## config.mk

```make
export PLATFORM = ihp-sg13g2
export DESIGN_NAME = eaglesong_sponge_ctrl
export DESIGN_NICKNAME = d
export VERILOG_FILES = /design/src/rtl/eaglesong_pkg.sv /design/src/rtl/eaglesong_pad_word.sv /design/src/rtl/eaglesong_sponge_ctrl.sv
export SDC_FILE = /design/constraint.sdc
export NUM_CORES = 1
export LEC_CHECK = 0
export ABC_CLOCK_PERIOD_IN_PS = 2200
export BUFFER_PORTS_ARGS = -buffer_cell sg13g2_buf_2
export CAP_MARGIN = 20
export CORE_AREA = 20 20 427 430
export DETAILED_ROUTE_END_ITERATION = 12
export DIE_AREA = 0 0 447 450
export PLACE_DENSITY_LB_ADDON = 0.12
export SYNTH_ARGS = -nofsm -noshare
export SYNTH_HDL_FRONTEND = slang
export SYNTH_SLANG_ARGS = --single-unit
```

## constraint.sdc

```tcl
create_clock -name clk -period 2.2 [get_ports clk]
set_clock_uncertainty 0.1 [all_clocks]
set_input_delay 0.44 -clock clk [delete_from_list [all_inputs] [get_ports clk]]
set_output_delay 0.44 -clock clk [all_outputs]
set_load 0.02 [all_outputs]
```

## src/rtl/eaglesong_pkg.sv

```systemverilog
// Shared definitions for the Eaglesong sponge controller.
// Holds the algorithm constants, the word/state types, the controller FSM
// encoding and a helper that packs the rate part of the state into a digest.
package eaglesong_pkg;

    localparam int          STATE_WORDS = 16;
    localparam int          RATE_WORDS  = 8;
    localparam logic [7:0]  DELIMITER   = 8'h06;
    localparam int          DIGEST_BITS = RATE_WORDS * 32;
    localparam logic [2:0]  LAST_IDX    = 3'(RATE_WORDS - 1);

    typedef logic [31:0] word_t;
    typedef word_t [STATE_WORDS-1:0] state_t;

    typedef enum logic [2:0] {
        ABSORB    = 3'd0,
        PAD       = 3'd1,
        PERM_REQ  = 3'd2,
        PERM_WAIT = 3'd3,
        DONE      = 3'd4
    } fsm_t;

    // Word 0 of the state lands in the most significant 32 bits.
    function automatic logic [DIGEST_BITS-1:0] rate_to_digest(input state_t s);
        logic [DIGEST_BITS-1:0] d;
        d = {DIGEST_BITS{1'b0}};
        for (int i = 0; i < RATE_WORDS; i++) begin
            d[DIGEST_BITS-1-32*i -: 32] = s[i];
        end
        return d;
    endfunction

endpackage

```

## src/rtl/eaglesong_pad_word.sv

```systemverilog
// Masks the trailing bytes of a message word and inserts the padding
// delimiter right after the last valid byte.
// Ports:
//   data     - message word, first byte in [31:24]
//   bytes    - valid bytes in a last word (values above 4 behave as 4)
//   last     - word is the final word of the message
//   word     - word to XOR into the state
//   pad_done - delimiter was inserted into this word
module eaglesong_pad_word
    import eaglesong_pkg::*;
(
    input  logic [31:0] data,
    input  logic [2:0]  bytes,
    input  logic        last,
    output logic [31:0] word,
    output logic        pad_done
);

    logic [2:0] n_s;

    // Byte-wise keep / delimiter / zero selection for a partial last word.
    always_comb begin
        n_s      = (bytes > 3'd4) ? 3'd4 : bytes;
        word     = 32'd0;
        pad_done = 1'b0;
        if (last && (n_s != 3'd4)) begin
            pad_done = 1'b1;
            for (int i = 0; i < 4; i++) begin
                if (3'(i) < n_s) begin
                    word[31-8*i -: 8] = data[31-8*i -: 8];
                end else if (3'(i) == n_s) begin
                    word[31-8*i -: 8] = DELIMITER;
                end else begin
                    word[31-8*i -: 8] = 8'd0;
                end
            end
        end else begin
            // Full word: the delimiter goes into a later word.
            word = data;
        end
    end

endmodule

```

## src/rtl/eaglesong_sponge_ctrl.sv

```systemverilog
// Initiator-side sponge controller for the Eaglesong permutation.
// Absorbs a byte-granular message (32-bit words) into the rate part of a
// 16x32-bit state, pads it, runs one permutation per 256-bit block through
// a start/done handshake and presents the 256-bit digest.
// Ports:
//   clk, rst_n                   - clock, asynchronous active-low reset
//   msg_valid/ready/data/last/bytes - message word stream
//   perm_start, perm_state_out   - permutation request and input state
//   perm_done, perm_state_in     - permutation completion and result
//   digest_valid/ready, digest   - digest output handshake
module eaglesong_sponge_ctrl
    import eaglesong_pkg::*;
(
    input  logic                   clk,
    input  logic                   rst_n,
    input  logic                   msg_valid,
    output logic                   msg_ready,
    input  logic [31:0]            msg_data,
    input  logic                   msg_last,
    input  logic [2:0]             msg_bytes,
    output logic                   perm_start,
    output state_t                 perm_state_out,
    input  logic                   perm_done,
    input  state_t                 perm_state_in,
    output logic                   digest_valid,
    input  logic                   digest_ready,
    output logic [DIGEST_BITS-1:0] digest
);

    fsm_t                   fsm_r;
    state_t                 state_r;
    logic [2:0]             word_idx_r;
    logic                   pad_done_r;
    logic                   final_r;
    logic                   msg_ready_r;
    logic                   perm_start_r;
    logic                   digest_valid_r;
    logic [DIGEST_BITS-1:0] digest_r;

    logic [31:0]            pad_word_s;
    logic                   pad_flag_s;

    eaglesong_pad_word u_pad_word (
        .data     (msg_data),
        .bytes    (msg_bytes),
        .last     (msg_last),
        .word     (pad_word_s),
        .pad_done (pad_flag_s)
    );

    // Controller FSM: absorb, pad, permutation handshake and digest hand-off.
    always_ff @(posedge clk or negedge rst_n) begin
        if (!rst_n) begin
            fsm_r          <= ABSORB;
            state_r        <= {(STATE_WORDS*32){1'b0}};
            word_idx_r     <= 3'd0;
            pad_done_r     <= 1'b0;
            final_r        <= 1'b0;
            msg_ready_r    <= 1'b0;
            perm_start_r   <= 1'b0;
            digest_valid_r <= 1'b0;
            digest_r       <= {DIGEST_BITS{1'b0}};
        end else begin
            case (fsm_r)
                ABSORB: begin
                    msg_ready_r <= 1'b1;
                    if (msg_valid && msg_ready_r) begin
                        state_r[word_idx_r] <= state_r[word_idx_r] ^ pad_word_s;
                        word_idx_r          <= word_idx_r + 3'd1;
                        if (msg_last) begin
                            final_r    <= 1'b1;
                            pad_done_r <= pad_flag_s;
                        end else begin
                            final_r    <= final_r;
                        end
                        if (word_idx_r == LAST_IDX) begin
                            // Block full: permute now; a pending delimiter
                            // then goes into word 0 of a fresh block.
                            fsm_r        <= PERM_REQ;
                            msg_ready_r  <= 1'b0;
                            perm_start_r <= 1'b1;
                        end else if (msg_last) begin
                            fsm_r       <= PAD;
                            msg_ready_r <= 1'b0;
                        end else begin
                            fsm_r <= ABSORB;
                        end
                    end else begin
                        fsm_r <= ABSORB;
                    end
                end
                PAD: begin
                    if (!pad_done_r) begin
                        state_r[word_idx_r] <= state_r[word_idx_r] ^ {DELIMITER, 24'h000000};
                        pad_done_r          <= 1'b1;
                    end else begin
                        pad_done_r <= pad_done_r;
                    end
                    fsm_r        <= PERM_REQ;
                    perm_start_r <= 1'b1;
                end
                PERM_REQ: begin
                    perm_start_r <= 1'b0;
                    fsm_r        <= PERM_WAIT;
                end
                PERM_WAIT: begin
                    if (perm_done) begin
                        state_r    <= perm_state_in;
                        word_idx_r <= 3'd0;
                        if (final_r && pad_done_r) begin
                            fsm_r          <= DONE;
                            digest_valid_r <= 1'b1;
                            digest_r       <= rate_to_digest(perm_state_in);
                        end else if (final_r) begin
                            fsm_r <= PAD;
                        end else begin
                            fsm_r       <= ABSORB;
                            msg_ready_r <= 1'b1;
                        end
                    end else begin
                        fsm_r <= PERM_WAIT;
                    end
                end
                DONE: begin
                    if (digest_ready) begin
                        state_r        <= {(STATE_WORDS*32){1'b0}};
                        pad_done_r     <= 1'b0;
                        final_r        <= 1'b0;
                        digest_valid_r <= 1'b0;
                        msg_ready_r    <= 1'b1;
                        fsm_r          <= ABSORB;
                    end else begin
                        fsm_r <= DONE;
                    end
                end
                default: begin
                    fsm_r          <= ABSORB;
                    msg_ready_r    <= 1'b0;
                    perm_start_r   <= 1'b0;
                    digest_valid_r <= 1'b0;
                end
            endcase
        end
    end

    assign msg_ready      = msg_ready_r;
    assign perm_start     = perm_start_r;
    assign perm_state_out = state_r;
    assign digest_valid   = digest_valid_r;
    assign digest         = digest_r;

endmodule

```

==> results <==
- The floorplan step defined a core boundary enclosing 164000 um^2.
- The library cell used as clock root buffer is sg13g2_buf_16.
- The setup slack on the worst flop-to-flop path is 150 ps.
- The prevailing post-synth register cell is sg13g2_dfrbpq_1.
- The number of placement rows is 107.
- The initial DRC count is 1995.
- The count of synthesis-stage warnings from yosys is 1.
- The number of clock sinks is 779.
- Measured on the finished design, the core utilization comes to 49.2%.
- The count of endpoints failing hold in the final timing report is 0.
- Of the cells placed in the final design, the portion with a size suffix greater than 1 is 35.0%.
- Once detail routing completed, the nets flagged for antenna violations numbered 0.
- The max-slew violation count is 0.
- For the worst setup path, the data arrival time is 2180 ps.
- The clock tree from TritonCTS is built.
- The number of hold-repair buffers added at the cts stage is 0.
- The initial antenna violation count is 3.
- The required time of the critical path is 2330 ps.
- Setup violations remaining at the end of the flow were counted as 0.
- The design received a total of 0 well taps at floorplan.
- Across the run, the number of max-cap violations was 0.
- The start point of the critical path is word_idx_r[1]$_DFFE_PN0P_.
- The netlist uses 37 different library cells.
- Once the floorplan was initialized, standard cells occupied 37.7% of the core.
- Entering global routing, the biggest net connects 17 pins.
- The number of max-fanout violations in the final report is 1.
- The first global-routing pass estimated 316000 um of wire.
- The number of vias per cell after detailed routing is 6.49.
- In this run the count of I/O pins placed on the die edge is 1324.
- Counting cells, the worst reg-to-reg path comes to 8.
- The all-layer global routing usage is 14.8%.
- The checks that failed: max-fanout violations.
- The cell area that synthesis handed to floorplanning was 62000 um^2.
- The final standard cell count with taps included and fillers excluded is 4654.
- Synthesis handed over a netlist of 2916 instances.
- In this run the mean area of a mapped cell was 21.3 um^2.
- The total overflow left after global routing is 0.
- STA classifies the critical path startpoint as a flip-flop.
- The wire-length estimate of the detail-placed layout is 204000 um.
- The type of element capturing the critical path is a flip-flop.
- The total wire length is 240000 um.
- The net count after synthesis is 3469.
- The routability congestion estimate from global placement is 0.711.
- From left edge to right edge, the die measures 447 um.
- Setup repair after global routing left no endpoint under its margin.
- The maximum count of clock buffers along a single path is 3.
- After detailed routing, the number of remaining DRC violations is 0.
- The critical path capture point is perm_state_out[55]$_DFFE_PN0P_.
- The post-place instance area is 74900 um^2.
- The floorplan step set the die height to 450 um.
- The total number of vias is 30.2k.
- The startpoint-to-endpoint class of the critical path is reg -> reg.
- The number of optimization iterations in the first detailed-route pass is 5.
- Sequential cells were found to cover 61.6% of the synthesized design area.
- The number of nets at the end of the flow is 5194.
- The area added between synthesis and finish is 30.4%.
- Headroom to the max-slew limit came out at 78.8%.
- The worst ir drop on vdd is 15.1 mV.
- Of all nets on the critical path, the largest fanout is 8.
- The die covers 201000 um^2.
- The final critical path time including I/O delays and setup is 2050 ps.
- Once placement completed, the tool counted placed cells totaling 4521.
- CTS built an H-tree with a depth of 4.
- Timing would allow up to 489 MHz.
- After filler insertion, the fill cell instance count of the layout stands at 9322.
- The later pin in the worst-skew pair is clocked with a latency of 360 ps.
- In this run, synthesis produced a sequential element count of 779.
- The reg-to-reg startpoint is word_idx_r[1]$_DFFE_PN0P_.
- The endpoint of the lowest-slack register-to-register path is perm_state_out[55]$_DFFE_PN0P_.
- Dividing total power by cell area gives a power density of 856 nW/um^2.
- For the pin with the worst max-slew slack, the measured transition is 531 ps.
- The flow ran to the end, but the final reports show violations.
- After clock tree synthesis, the clock-pin slew on the worst setup and hold paths is 30 ps.
- The average routed wire per standard cell is 51.5 um.
- The total CTS buffers is 115.
- Adding up every negative setup slack in the final design gives 0 ps.
- Once layout is done, the placed cells without fillers occupy 80900 um^2.
- The number of global-route vias before repair is 31.4k.
- The class of the worst hold path is in -> reg.
- The total of buffers placed on input and output ports is 1323.
- The leakage component of the power is 5830 nW.
- The period utilization is 93.0%.
- The number of antenna diodes is 0.
-- metal layers --
layer | GRT usage [%] | wire (um) | vias up
Metal4 | 0.228 | 7450 | 22
Metal2 | 33.9 | 116000 | 14888
Metal3 | 25.9 | 116000 | 856
Metal1 | - | - | 14446
Metal5 | 0 | 120 | -
-- repair_timing --
action	in CTS	in global routing
setup buffers	0	3
resized for setup	0	2
endpoints found under the setup margin	0	18
-- flip-flops by register name, summed over array words and instances (netlist names) --
signal	flops
fsm_r	3
word_idx_r	3
perm_start	1
msg_ready	1
digest	256
digest_valid	1
pad_done_r	1
perm_state_out	512
final_r	1
-- cell usage in the layout, fill, tap and decap left out --
| cell type | count |
|---|---|
| sg13g2_buf_2 | 1426 |
| sg13g2_dfrbpq_1 | 779 |
| sg13g2_a22oi_1 | 521 |
| sg13g2_buf_1 | 401 |
| sg13g2_o21ai_1 | 305 |
| sg13g2_mux2_1 | 290 |
| sg13g2_inv_1 | 288 |
| sg13g2_buf_16 | 131 |
| sg13g2_nand2_1 | 110 |
| sg13g2_nand2b_1 | 67 |
| sg13g2_a21oi_1 | 58 |
| sg13g2_nor2_1 | 41 |
| sg13g2_a221oi_1 | 40 |
| sg13g2_xnor2_1 | 39 |
| sg13g2_buf_4 | 29 |
| sg13g2_nor2b_1 | 26 |
| sg13g2_buf_8 | 24 |
| sg13g2_and2_1 | 17 |
| sg13g2_nand3_1 | 12 |
| sg13g2_xor2_1 | 11 |
| sg13g2_nand2_2 | 8 |
| sg13g2_mux4_1 | 8 |
| sg13g2_or2_1 | 4 |
| sg13g2_inv_2 | 2 |
| sg13g2_nor2b_2 | 2 |
| sg13g2_nand3b_1 | 2 |
| sg13g2_a21o_1 | 2 |
| sg13g2_nand4_1 | 2 |
| sg13g2_nor2_2 | 1 |
| sg13g2_and2_2 | 1 |
| sg13g2_and3_2 | 1 |
| sg13g2_nor3_2 | 1 |
| sg13g2_nor4_2 | 1 |
| sg13g2_a21oi_2 | 1 |
| sg13g2_or3_1 | 1 |
| sg13g2_and3_1 | 1 |
| sg13g2_nor3_1 | 1 |
-- final cells by class --
class | instances | area [um^2] | area share, %
sequential | 779 | 38200 | 47.2
multi-input combinational | 1574 | 18400 | 22.7
timing repair buffer | 1881 | 16900 | 20.9
clock buffer | 130 | 5900 | 7.29
inverter | 290 | 1580 | 1.96
-- worst min-delay path by stage --
stage,startpoint,end,slack (ps),depth (start not counted)
6_report,perm_state_in[55],perm_state_out[55]$_DFFE_PN0P_,160,3
5_1_grt,perm_state_in[277],perm_state_out[277]$_DFFE_PN0P_,80,3
4_1_cts,perm_state_in[422],perm_state_out[422]$_DFFE_PN0P_,60,3
3_3_place_gp,digest_valid$_DFFE_PN0P_,digest_valid$_DFFE_PN0P_,180,2
3_5_place_dp,digest_valid$_DFFE_PN0P_,digest_valid$_DFFE_PN0P_,180,2
2_1_floorplan,digest_valid$_DFFE_PN0P_,digest_valid$_DFFE_PN0P_,220,2
-- synth_stat cells, drive strengths merged, types with 2 or more instances --
master | n | area share (%)
a221oi | 40 | 0.94
nand2b | 67 | 0.98
nand4 | 2 | 0.035
inv | 290 | 2.6
mux4 | 8 | 0.49
nand3 | 12 | 0.18
xor2 | 11 | 0.26
nor2b | 28 | 0.42
nor2 | 42 | 0.50
nand2 | 118 | 1.4
nor3 | 2 | 0.041
and3 | 2 | 0.041
dfrbpq | 779 | 62
or2 | 4 | 0.059
and2 | 18 | 0.27
mux2 | 290 | 8.5
o21ai | 305 | 4.5
buf | 273 | 6.3
a22oi | 521 | 9.1
xnor2 | 39 | 0.91
a21oi | 59 | 0.87
nand3b | 2 | 0.041
a21o | 2 | 0.041
-- metrics by stage --
step	power (W)	worst slack [ps]	hold slack (ps)
2_1_floorplan	0.0450	575	222
3_3_place_gp	0.0560	137	179
3_5_place_dp	0.0561	120	176
4_1_cts	0.0691	129	62.3
5_1_grt	0.0719	30.0	77.4
6_report	0.0693	154	164
-- cells by family after synthesis --
group | Yosys count | share of synthesized area (%)
AO/OA/AOI/OAI | 927 | 15.4
flip-flops | 779 | 61.6
buffers and inverters | 563 | 8.83
AND/OR/NAND/NOR | 299 | 4.04
multiplexers | 298 | 8.98
XOR/XNOR | 50 | 1.17
-- critical path: stages, from the launching register on --
cell and delay (ps):
sg13g2_dfrbpq_1 220, sg13g2_buf_1 150, sg13g2_buf_2 170, sg13g2_buf_1 250
sg13g2_mux2_1 230, sg13g2_mux4_1 200, sg13g2_xnor2_1 370, sg13g2_a22oi_1 180
sg13g2_nand2_1 60
-- where the power goes --
part | total (W) | switching [W] | internal [W]
combinational | 0.0243 | 0.0149 | 0.00941
sequential | 0.0319 | 0.00319 | 0.0287
clock | 0.0131 | 0.00449 | 0.00856
total | 0.0693 | 0.0226 | 0.0467
(Power assumes the default switching activity.)
